File: src/rtl/seq_addsub.sv
// seq_addsub: multi-cycle adder/subtractor that walks a WIDTH-bit operand pair
// one CHUNK-bit slice per cycle, LSB first, with the carry held in a register
// between slices.
//
// Parameters
//   WIDTH     operand/result width (multiple of CHUNK)
//   CHUNK     bits processed per cycle; NCHUNK = WIDTH / CHUNK cycles per op
//
// Ports
//   clk        in   clock, rising edge
//   rst_n      in   asynchronous active-low reset
//   start      in   request an operation (honoured in IDLE or DONE only)
//   sub        in   0: a + b, 1: a - b (sampled with start)
//   a, b       in   operands (sampled with start)
//   busy       out  high while slices are being processed
//   done       out  one-cycle pulse when res/carry_out/overflow update
//   res        out  result, held until the next done
//   carry_out  out  carry out of the MSB (subtract: 1 = no borrow)
//   overflow   out  two's-complement signed overflow
module seq_addsub #(
    parameter int unsigned WIDTH = 32,
    parameter int unsigned CHUNK = 8
) (
    input  logic             clk,
    input  logic             rst_n,
    input  logic             start,
    input  logic             sub,
    input  logic [WIDTH-1:0] a,
    input  logic [WIDTH-1:0] b,
    output logic             busy,
    output logic             done,
    output logic [WIDTH-1:0] res,
    output logic             carry_out,
    output logic             overflow
);

    localparam int unsigned NCHUNK = WIDTH / CHUNK;
    // Keep the index at least one bit wide so NCHUNK = 1 still elaborates.
    localparam int unsigned IdxW = (NCHUNK > 1) ? $clog2(NCHUNK) : 1;
    localparam logic [IdxW-1:0] LastIdx = IdxW'(NCHUNK - 1);

    typedef enum logic [1:0] {
        StIdle = 2'b00,
        StRun  = 2'b01,
        StDone = 2'b10
    } state_e;

    state_e state_q, state_d;

    logic [WIDTH-1:0] a_q, a_d;
    logic [WIDTH-1:0] b_q, b_d;
    logic             carry_q, carry_d;
    logic [IdxW-1:0]  idx_q, idx_d;
    logic [WIDTH-1:0] acc_q, acc_d;
    logic [WIDTH-1:0] res_q, res_d;
    logic             cout_q, cout_d;
    logic             ovf_q, ovf_d;

    // Slice datapath
    logic [CHUNK-1:0] a_slice;
    logic [CHUNK-1:0] b_slice;
    logic [CHUNK:0]   slice_sum;
    logic [WIDTH-1:0] acc_wr;

    // Select slice idx_q of both operands. Constant part-selects inside the
    // loop keep the mux explicit and width-clean.
    always_comb begin
        a_slice = '0;
        b_slice = '0;
        for (int k = 0; k < NCHUNK; k++) begin
            if (idx_q == IdxW'(k)) begin
                a_slice = a_q[k*CHUNK +: CHUNK];
                b_slice = b_q[k*CHUNK +: CHUNK];
            end
        end
    end

    // CHUNK+1-bit slice adder; the top bit is the carry into the next slice.
    assign slice_sum = {1'b0, a_slice} + {1'b0, b_slice} + {{CHUNK{1'b0}}, carry_q};

    // Accumulator with the current slice sum merged in. On the last slice
    // this is exactly {s, lower slices of acc}, i.e. the final result.
    always_comb begin
        acc_wr = acc_q;
        for (int k = 0; k < NCHUNK; k++) begin
            if (idx_q == IdxW'(k)) begin
                acc_wr[k*CHUNK +: CHUNK] = slice_sum[CHUNK-1:0];
            end
        end
    end

    // Next-state logic
    always_comb begin
        state_d = state_q;
        a_d     = a_q;
        b_d     = b_q;
        carry_d = carry_q;
        idx_d   = idx_q;
        acc_d   = acc_q;
        res_d   = res_q;
        cout_d  = cout_q;
        ovf_d   = ovf_q;

        case (state_q)
            StIdle, StDone: begin
                if (start) begin
                    // Subtract is a + ~b + 1: invert b here, seed carry with 1.
                    a_d     = a;
                    b_d     = b ^ {WIDTH{sub}};
                    carry_d = sub;
                    idx_d   = '0;
                    acc_d   = '0;
                    state_d = StRun;
                end else begin
                    state_d = StIdle;
                end
            end

            StRun: begin
                acc_d   = acc_wr;
                carry_d = slice_sum[CHUNK];
                idx_d   = idx_q + 1'b1;
                if (idx_q == LastIdx) begin
                    state_d = StDone;
                    res_d   = acc_wr;
                    cout_d  = slice_sum[CHUNK];
                    // Same-signed inputs producing a different-signed result.
                    ovf_d   = (a_q[WIDTH-1] == b_q[WIDTH-1]) &&
                              (slice_sum[CHUNK-1] != a_q[WIDTH-1]);
                end
            end

            default: begin
                state_d = StIdle;
            end
        endcase
    end

    // State registers
    always_ff @(posedge clk or negedge rst_n) begin
        if (!rst_n) begin
            state_q <= StIdle;
            a_q     <= '0;
            b_q     <= '0;
            carry_q <= 1'b0;
            idx_q   <= '0;
            acc_q   <= '0;
            res_q   <= '0;
            cout_q  <= 1'b0;
            ovf_q   <= 1'b0;
        end else begin
            state_q <= state_d;
            a_q     <= a_d;
            b_q     <= b_d;
            carry_q <= carry_d;
            idx_q   <= idx_d;
            acc_q   <= acc_d;
            res_q   <= res_d;
            cout_q  <= cout_d;
            ovf_q   <= ovf_d;
        end
    end

    // Handshake outputs come straight from the state register.
    assign busy      = (state_q == StRun);
    assign done      = (state_q == StDone);
    assign res       = res_q;
    assign carry_out = cout_q;
    assign overflow  = ovf_q;

endmodule

File: config.mk
export PLATFORM = ihp-sg13g2
export DESIGN_NAME = seq_addsub
export DESIGN_NICKNAME = d
export VERILOG_FILES = /design/src/rtl/seq_addsub.sv
export SDC_FILE = /design/constraint.sdc
export NUM_CORES = 1
export LEC_CHECK = 0
export BUFFER_PORTS_ARGS = -buffer_cell sg13g2_buf_2
export CORE_MARGIN = 24
export CORE_UTILIZATION = 45
export CTS_CLUSTER_DIAMETER = 30
export DETAILED_ROUTE_END_ITERATION = 12
export PLACE_DENSITY = 0.77
export SLEW_MARGIN = 30
export SYNTH_ARGS = -nofsm -noshare
export SYNTH_HDL_FRONTEND = slang
export SYNTH_SLANG_ARGS = --single-unit
File: constraint.sdc
create_clock -name clk -period 2.6 [get_ports clk]
set_input_delay 0.26 -clock clk [delete_from_list [all_inputs] [get_ports clk]]
set_output_delay 0.26 -clock clk [all_outputs]
set_load 0.01 [all_outputs]
==> summary.txt, run 1 <==
IO Pins: 104
Hold Fails Final Rpt: 0
ANT cells: 0
most used routing layer: Metal2
Final period util: 81.6%
number of core rows: 40
Fin Setup TNS: 0 ns
post-CTS sizing: 0
Clock Path Buffers: 3
initial antenna violation count: 0
Worst setup EP type: register
grt total ovfl: 0
Metal3 wire length: 9360 µm
Worst Skew: 0.00787 ns
Hold Buf Count CTS: 0
starting density of the core: 46.2%
fillers: 1,178
fmax: 472 MHz
Slew headroom: 85.7%
Routed Antenna Nets: 0
Slew Viols, Final: 0
gr usage total: 6.94%
Yosys warnings: 1
Non-Filler Instances: 676
die height: 203 µm
pins over their fanout limit: 1
Seq/Total Area, Yosys: 57.4%
mean post-synth cell area: 21.6 µm²
core area: 23,400 µm²
H-tree levels: 5
largest net degree at the start of global routing: 17
crit path cell chain: buf_2 > mux4_1 > o21ai_1 > a221oi_1 > a221oi_1 > xnor2_1 > nand2_1 > o21ai_1
most common cell after layout, fill and taps aside: dfrbpq_1
Register Area: 6220 µm²
Post-DP HPWL: 16,200 µm
violated checks: fanout limit
vias in the first global route: 4,519
Top FF cell, synth: dfrbpq_1
CTS Buf Count: 49
setup ws final: 0.480 ns
crit path launch: idx_q[0]$_DFFE_PN0P_
routed vias: 4,194
Metal3 Use GR: 11.1%
root buffer cell: buf_8
first-pass GRT wire length: 32,800 µm
area of the multi-input gates: 4180 µm²
crit-path max cell delay: 0.39 ns
Well Taps: 0
unrepaired setup endpoints after global routing: no
die span in x: 203 µm
unique cell type count in the Yosys netlist: 28
share of cells above drive strength 1: 23.1%
Metal2 Resource Use GR: 17.3%
Crit Path Category: reg2reg
drt wl/cell: 31.4 µm
Reg clk slew, reported paths: 0.02 ns
Mapped Cells: 501
crit path launch type: register
routed wire length: 21,200 µm
Worst Hold Launch: a[27]
Cell Count Post-Placement: 626
worst path required time: 2.82 ns
DRT iter0 DRCs: 288
cell family with the largest share of critical-path delay: compound AO/OA/AOI/OAI gates
Max Cap Viol: 0
CP max FO: 8
vias per cell: 6.20
clock sink total: 127
Post-Synthesis Cell Area: 10,800 µm²
Final setup viols: 0
Post-Syn Nets: 569
most frequent cells in the layout: 127 x dfrbpq_1, 105 x buf_2, 65 x o21ai_1, 60 x mux2_1, 56 x buf_1
CP arrival: 2.34 ns
Tmin final: 2.12 ns
# port buffers: 103
Metal4 Use GR: 0.0846%
outcome: finished, violations left
drc violations: 0
flops & latches, synth: 127
Buf/Inv on CP: 1
WL Metal2: 11,400 µm
r2r startpoint: idx_q[0]$_DFFE_PN0P_
crit path max-delay cell type: dfrbpq_1
DP Worst Slack: 0.521 ns
routed wl Metal4: 461 µm
Tightest Pin Transition: 0.359 ns
DR pass1 iterations: 4
GP Congestion: 0.539
Hold Crit Class: in2reg
postcts setup bufs: 0
nets@finish: 745
Worst-Skew Late Latency: 0.36 ns
CTS tree: built
Total Die Area: 41,300 µm²
Layout area overhead: 23.1%
## final timing paths
path / end / slack, ns / cells after the start
worst max-delay path: res[28]$_DFFE_PN0P_ / 0.48 / 8
worst min-delay path: a_q[27]$_DFFE_PN0P_ / 0.09 / 2
worst max register to register: res[28]$_DFFE_PN0P_ / 0.48 / 8
worst min register to register: res[27]$_DFFE_PN0P_ / 0.28 / 2
max in group asynchronous: a_q[29]$_DFFE_PN0P_ / 1.76 / 4
min in group asynchronous: res[29]$_DFFE_PN0P_ / 0.13 / 1
## sequential cells by signal, summed over array words and instances, names as in the netlist
signal,count
b_q,32
acc_q,24
a_q,32
overflow,1
carry_q,1
carry_out,1
idx_q,2
state_q,2
res,32
## kinds of logic after synthesis
group,after synthesis,share of synthesized area (%)
buffers and inverters,48,4.02
xor gates and xnor gates,46,6.16
DFF,127,57.4
and+or+nand+nor,117,8.86
muxes,76,15.7
AOI/OAI and AO/OA,87,7.90
## routing by layer
layer | vias to the layer above | share of wire (%)
Metal2 | 1921 | 54
Metal1 | 2208 | -
Metal5 | - | 0
Metal4 | 0 | 2.2
Metal3 | 65 | 44
## cell type report
type	instances	share of cell area [%]
clock inverters	1	0.0408
flip-flops and latches	127	46.6
clock buffers	49	11.3
multi-input cells	326	31.4
inverters	12	0.490
repair buffers	161	10.2
## worst reg2reg max path, stage delays in order, from the launching register on
cell and delay (ns):
dfrbpq_1 0.39, buf_2 0.27, mux4_1 0.35, o21ai_1 0.15, a221oi_1 0.13, a221oi_1 0.30
xnor2_1 0.26, nand2_1 0.10, o21ai_1 0.05
## metrics by stage
stage | hold slack [ns] | instance area [µm²] | utilization (%)
after floorplan | 0.262 | 10800 | -
after global placement | 0.271 | 11800 | 50.5
after detailed placement | 0.277 | 11800 | 50.5
after CTS | 0.0723 | 13300 | 56.9
after global routing | 0.0657 | 13300 | 56.9
final | 0.0890 | 13300 | 56.9
## synth_stat cells, drive strengths merged (4+ instances only)
cell type | count | share of area (%)
buf | 36 | 3.4
nor2 | 10 | 0.67
inv | 12 | 0.60
nand2 | 56 | 3.8
nor3 | 4 | 0.33
a21o | 11 | 1.3
xor2 | 4 | 0.54
o21ai | 65 | 5.4
mux2 | 60 | 10
nand2b | 6 | 0.50
xnor2 | 42 | 5.6
mux4 | 16 | 5.6
a21oi | 5 | 0.47
dfrbpq | 127 | 57
and2 | 4 | 0.33
nand3 | 27 | 2.3
Power of run 1 is not shown: default switching activity piles up to over one toggle a cycle in this logic, so the estimate is an artifact.
==> inputs of run 2 (changes only) <==
--- a/config.mk
+++ b/config.mk
@@ -10,7 +10,7 @@
 export CORE_UTILIZATION = 45
 export CTS_CLUSTER_DIAMETER = 30
 export DETAILED_ROUTE_END_ITERATION = 12
-export PLACE_DENSITY = 0.77
+export PLACE_DENSITY = 0.79
 export SLEW_MARGIN = 30
 export SYNTH_ARGS = -nofsm -noshare
 export SYNTH_HDL_FRONTEND = slang
==> constraint.sdc (replaced) <==
create_clock -name clk -period 1.8 [get_ports clk]
set_input_delay 0.18 -clock clk [delete_from_list [all_inputs] [get_ports clk]]
set_output_delay 0.18 -clock clk [all_outputs]
set_load 0.01 [all_outputs]
==> summary.txt, run 2 (synthesis results as in run 1) <==
Layout area overhead: 27.7%
r2r startpoint: idx_q[1]$_DFFE_PN0P_
Crit Path Category: reg2reg
most frequent CP cell: o21ai_1
CTS tree: built
share of cells above drive strength 1: 23.6% (+0.54 points)
outcome: finished, violations left
vias per cell: 6.24 (+0.52%)
Well Taps: 0 (unchanged)
worst path required time: 2.04 ns (-0.78 ns)
Metal3 wire length: 9200 µm (-1.8%)
crit-path max cell delay: 0.24 ns (-0.15 ns)
GP Congestion: 0.540 (about the same)
Slew Viols, Final: 0 (unchanged)
clock sink total: 127 (unchanged)
crit path launch: idx_q[1]$_DFFE_PN0P_
DR pass1 iterations: 4 (unchanged)
grt total ovfl: 0 (unchanged)
core area: 23,400 µm² (unchanged)
Metal4 Use GR: 0.233% (+0.15 points)
CP arrival: 1.88 ns (-0.46 ns)
violated checks: fanout limit
Post-DP HPWL: 16,700 µm (+3.2%)
Worst setup EP type: register
starting density of the core: 46.2% (unchanged)
fmax: 611 MHz (+29%)
Final setup viols: 0 (unchanged)
routed wire length: 21,800 µm (+2.8%)
Slew headroom: 86.9% (+1.2 points)
# port buffers: 103 (unchanged)
Tightest Pin Transition: 0.329 ns (-0.0299 ns)
vias in the first global route: 4,556 (+0.82%)
r2r worst-path depth: 10 (+2)
unrepaired setup endpoints after global routing: no
Clock Path Buffers: 3 (unchanged)
largest net degree at the start of global routing: 17 (unchanged)
Hold Fails Final Rpt: 0 (unchanged)
Tmin final: 1.64 ns (-0.483 ns)
Routed Antenna Nets: 0 (unchanged)
CP max FO: 8 (unchanged)
root buffer cell: buf_8
most frequent cells in the layout: 126 x dfrbpq_1, 112 x buf_2, 65 x o21ai_1, 60 x mux2_1, 55 x nand2_1
Worst Hold Launch: a[25]
ANT cells: 0 (unchanged)
Hold Crit Endpoint: a_q[25]$_DFFE_PN0P_
Fin Setup TNS: 0 ns (unchanged)
most used routing layer: Metal2
most common cell after layout, fill and taps aside: dfrbpq_1
Total Die Area: 41,300 µm² (unchanged)
Max Cap Viol: 0 (unchanged)
Hold Crit Class: in2reg
nets@finish: 776 (+4.2%)
die span in x: 203 µm (unchanged)
r2r endpoint: acc_q[7]$_DFFE_PN0P_
routed vias: 4,409 (+5.1%)
drt wl/cell: 30.9 µm (-1.7%)
pins over their fanout limit: 1 (unchanged)
fillers: 1,125 (-4.5%)
first-pass GRT wire length: 33,200 µm (+1.3%)
Worst-Skew Late Latency: 0.37 ns (about the same)
drc violations: 0 (unchanged)
Reg clk slew, reported paths: 0.02 ns (about the same)
crit path cell chain: buf_8 > buf_1 > mux4_1 > o21ai_1 > a21oi_1 > o21ai_1 > buf_2 > o21ai_1 > a21oi_2 > o21ai_1
Worst Skew: 0.0121 ns (+0.00423 ns)
Metal2 Resource Use GR: 18.7% (+1.4 points)
crit path max-delay cell type: dfrbpq_1
H-tree levels: 5 (unchanged)
hold path depth: 2 (unchanged)
number of core rows: 40 (unchanged)
WL Metal2: 12,000 µm (+4.9%)
gr usage total: 7.13% (+0.19 points)
routed wl Metal4: 664 µm (+44%)
R2R setup slack: 0.16 ns (-0.32 ns)
DRT iter0 DRCs: 225 (-22%)
Metal3 Use GR: 10.5% (-0.50 points)
initial antenna violation count: 0 (unchanged)
Final period util: 91.0% (+9.4 points)
crit path launch type: register
die height: 203 µm (unchanged)
CTS Buf Count: 49 (unchanged)
IO Pins: 104 (unchanged)
run 2: cell count changes in the layout (fill, tap and decap cells not counted), sizes merged:
cell,delta
buf,+7
dlygate4sd3,+24
run 2: layout make-up:
type | count | area, µm² | share of cell area (%)
inverters | 12 | 65.3 | 0.472
clock inverters | 1 | 5.44 | 0.0393
flip-flops and latches | 127 | 6220 | 45.0
repair buffers | 192 | 1860 | 13.5
clock buffers | 49 | 1500 | 10.9
multi-input cells | 326 | 4180 | 30.2
run 2: timing repair:
item                                   4_1_cts  5_1_grt
endpoints found under the hold margin       21        3
setup endpoints to repair                    0       23
hold buffers                                21        3
setup buffers                                0        4
resized for setup                            0        2
run 2: worst max-delay path by stage:
stage / slack [ns] / depth (start not counted) / endpoint
CTS: 0.02 / 7 / acc_q[7]$_DFFE_PN0P_
finish: 0.16 / 10 / acc_q[7]$_DFFE_PN0P_
global route: 0.04 / 10 / acc_q[7]$_DFFE_PN0P_
global placement: 0.1 / 7 / acc_q[6]$_DFFE_PN0P_
detailed placement: 0.02 / 7 / acc_q[6]$_DFFE_PN0P_
floorplan: 0.27 / 9 / acc_q[6]$_DFFE_PN0P_
run 2: per-stage QoR:
step           cell area (µm²)  hold slack (ns)  worst slack (ns)  util, %  std cells
3_5_place_dp             11900            0.278            0.0237     50.7        629
3_3_place_gp             11900            0.274            0.0953     50.7        629
6_report                 13800           0.0188             0.162     59.1        707
5_1_grt                  13800          0.00329            0.0405     59.1        707
4_1_cts                  13700        0.0000232            0.0175     58.6        700
2_1_floorplan            10800            0.262             0.265        -        501
run 2: per-layer routing:
metal   up-vias  part of all wire (%)
Metal1     2275                     -
Metal2     2049                    55
Metal3       85                    42
Metal4        0                   3.0
Metal5        -                     0
run 2: critical path: cells and delay by family, from the launching register on:
kind,cells,cell delay [ns]
compound gates,6,0.64
buf+inv,3,0.38
mux,1,0.24
flops,1,0.24
Power of run 2 is left out for the same reason.
==> inputs of run 3 (changes only) <==
--- a/config.mk
+++ b/config.mk
@@ -6,11 +6,13 @@
 export NUM_CORES = 1
 export LEC_CHECK = 0
 export BUFFER_PORTS_ARGS = -buffer_cell sg13g2_buf_2
+export CORE_ASPECT_RATIO = 1.1
 export CORE_MARGIN = 24
 export CORE_UTILIZATION = 45
 export CTS_CLUSTER_DIAMETER = 30
 export DETAILED_ROUTE_END_ITERATION = 12
-export PLACE_DENSITY = 0.79
+export PLACE_DENSITY = 0.77
+export SETUP_SLACK_MARGIN = 0.1
 export SLEW_MARGIN = 30
 export SYNTH_ARGS = -nofsm -noshare
 export SYNTH_HDL_FRONTEND = slang
==> constraint.sdc (replaced) <==
create_clock -name clk -period 1.6 [get_ports clk]
set_input_delay 0.16 -clock clk [delete_from_list [all_inputs] [get_ports clk]]
set_output_delay 0.16 -clock clk [all_outputs]
set_load 0.01 [all_outputs]
==> summary.txt, run 3 (synthesis results as in run 1) <==
outcome: finished, violations left
violated checks: fanout limit, setup timing
CTS tree: built
unrepaired setup endpoints after global routing: yes
Hold Crit Class: in2reg
crit path max-delay cell type: dfrbpq_2
Post-DP HPWL: 16,700 µm (-0.16%)
Max Cap Viol: 0 (unchanged)
DR pass1 iterations: 4 (unchanged)
Metal3 wire length: 9470 µm (+3.0%)
fillers: 1,095 (-2.7%)
most common cell after layout, fill and taps aside: dfrbpq_1
core area: 23,500 µm² (+0.12%)
drc violations: 0 (unchanged)
first-pass GRT wire length: 35,400 µm (+6.5%)
DP Worst Slack: 0.00163 ns (-0.0221 ns)
drt wl/cell: 30.7 µm (-0.48%)
share of cells above drive strength 1: 24.2% (+0.59 points)
Well Taps: 0 (unchanged)
routed wl Metal4: 1230 µm (+86%)
routed vias: 4,643 (+5.3%)
Worst Hold Launch: b[23]
die height: 211 µm (+3.7%)
die span in x: 196 µm (-3.6%)
area of placed instances: 12,000 µm² (+1.2%)
CP max FO: 7 (-1)
crit-path max cell delay: 0.28 ns (+0.04 ns)
Buf/Inv on CP: 3 (unchanged)
routed wire length: 23,200 µm (+6.4%)
root buffer cell: buf_8
crit path launch type: register
gr usage total: 7.55% (+0.42 points)
crit path launch: idx_q[0]$_DFFE_PN0P_
Tightest Pin Transition: 0.269 ns (-0.0605 ns)
Worst setup EP type: register
# port buffers: 103 (unchanged)
crit path cell chain: mux4_1 > buf_1 > nor2_1 > a221oi_1 > a221oi_1 > buf_2 > mux2_1 > buf_1 > a22oi_1
grt total ovfl: 0 (unchanged)
Hold Fails Final Rpt: 0 (unchanged)
Slew headroom: 89.3% (+2.4 points)
setup ws final: -0.0116 ns (-0.174 ns)
Worst-Skew Late Latency: 0.37 ns (about the same)
H-tree levels: 5 (unchanged)
initial antenna violation count: 0 (unchanged)
cell area after layout: 14,400 µm² (+4.3%)
Reg clk slew, reported paths: 0.02 ns (about the same)
DRT iter0 DRCs: 288 (+28%)
clock sink total: 127 (unchanged)
number of core rows: 42 (+5.0%)
Final period util: 101% (+9.7 points)
CP arrival: 1.84 ns (-0.04 ns)
most frequent cells in the layout: 125 x dfrbpq_1, 113 x buf_2, 84 x buf_1, 65 x o21ai_1, 60 x mux2_1
vias in the first global route: 4,865 (+6.8%)
Fin Setup TNS: -0.0342 ns (-0.0342 ns)
IO Pins: 104 (unchanged)
ANT cells: 0 (unchanged)
CTS Buf Count: 49 (unchanged)
cell family with the largest share of critical-path delay: multiplexers
nets@finish: 824 (+6.2%)
WL Metal2: 12,500 µm (+4.6%)
R2R setup slack: -0.01 ns (-0.17 ns)
Tmin final: 1.61 ns (-0.0260 ns)
Layout area overhead: 33.2%
Worst Skew: 0.00963 ns (-0.00248 ns)
fmax: 621 MHz (+1.6%)
Final setup viols: 4 (+4)
largest net degree at the start of global routing: 17 (unchanged)
worst path required time: 1.83 ns (-0.21 ns)
r2r startpoint: idx_q[0]$_DFFE_PN0P_
Routed Antenna Nets: 0 (unchanged)
vias per cell: 6.14 (-1.5%)
Slew Viols, Final: 0 (unchanged)
Clock Path Buffers: 3 (unchanged)
Total Die Area: 41,300 µm² (about the same)
starting density of the core: 46.2% (-0.057 points)
Crit Path Category: reg2reg
GP Congestion: 0.544 (+0.80%)
pins over their fanout limit: 1 (unchanged)
==> run 3: worst reg2reg max path, stage delays in order, from the launching register on <==
cell and delay, ns:
dfrbpq_2 0.28, mux4_1 0.28, buf_1 0.09, nor2_1 0.12, a221oi_1 0.10, a221oi_1 0.17, buf_2 0.13, mux2_1 0.17
buf_1 0.08, a22oi_1 0.06
==> run 3: layout make-up <==
type                       count  area (µm²)  area share (%)
clock buffer                  50        1510            10.5
clock inverter                 1        5.44          0.0377
inverter                      12        68.9           0.477
multi-input combinational    326        4220            29.2
sequential                   127        6230            43.1
timing repair buffer         240        2410            16.7
==> run 3: path summary, 6_finish.rpt <==
path                       cells after the start                     to
hold / removal                                 3    b_q[23]$_DFFE_PN0P_
min in group asynchronous                      2     a_q[9]$_DFFE_PN0P_
hold reg to reg                                2    res[27]$_DFFE_PN0P_
setup / recovery                               9  acc_q[22]$_DFFE_PN0P_
max in group asynchronous                      4    a_q[31]$_DFFE_PN0P_
setup reg to reg                               9  acc_q[22]$_DFFE_PN0P_
==> run 3: layer usage <==
layer   share of wire (%)  up-vias  global-route usage (%)
Metal1                  -     2382                       -
Metal2                 54     2117                    19.6
Metal3                 41      144                    11.1
Metal4                5.3        0                   0.404
Metal5                  0        -                       0
==> run 3: through the flow <==
step	hold WS [ns]	utilization [%]	instances
global route	0.00574	61.5	756
CTS	0.000421	61.0	751
floorplan	0.257	-	501
finish	0.0164	61.5	756
global placement	0.272	51.3	646
detailed placement	0.278	51.3	646
==> run 3: what timing repair did <==
item,CTS,global route
setup buffers,18,4
setup endpoints to repair,23,25
cloned,0,0
pin swaps,12,13
gates resized for setup,11,10
hold endpoints to repair,36,1
hold buffers,36,1
Power of run 3 is left out for the same reason.
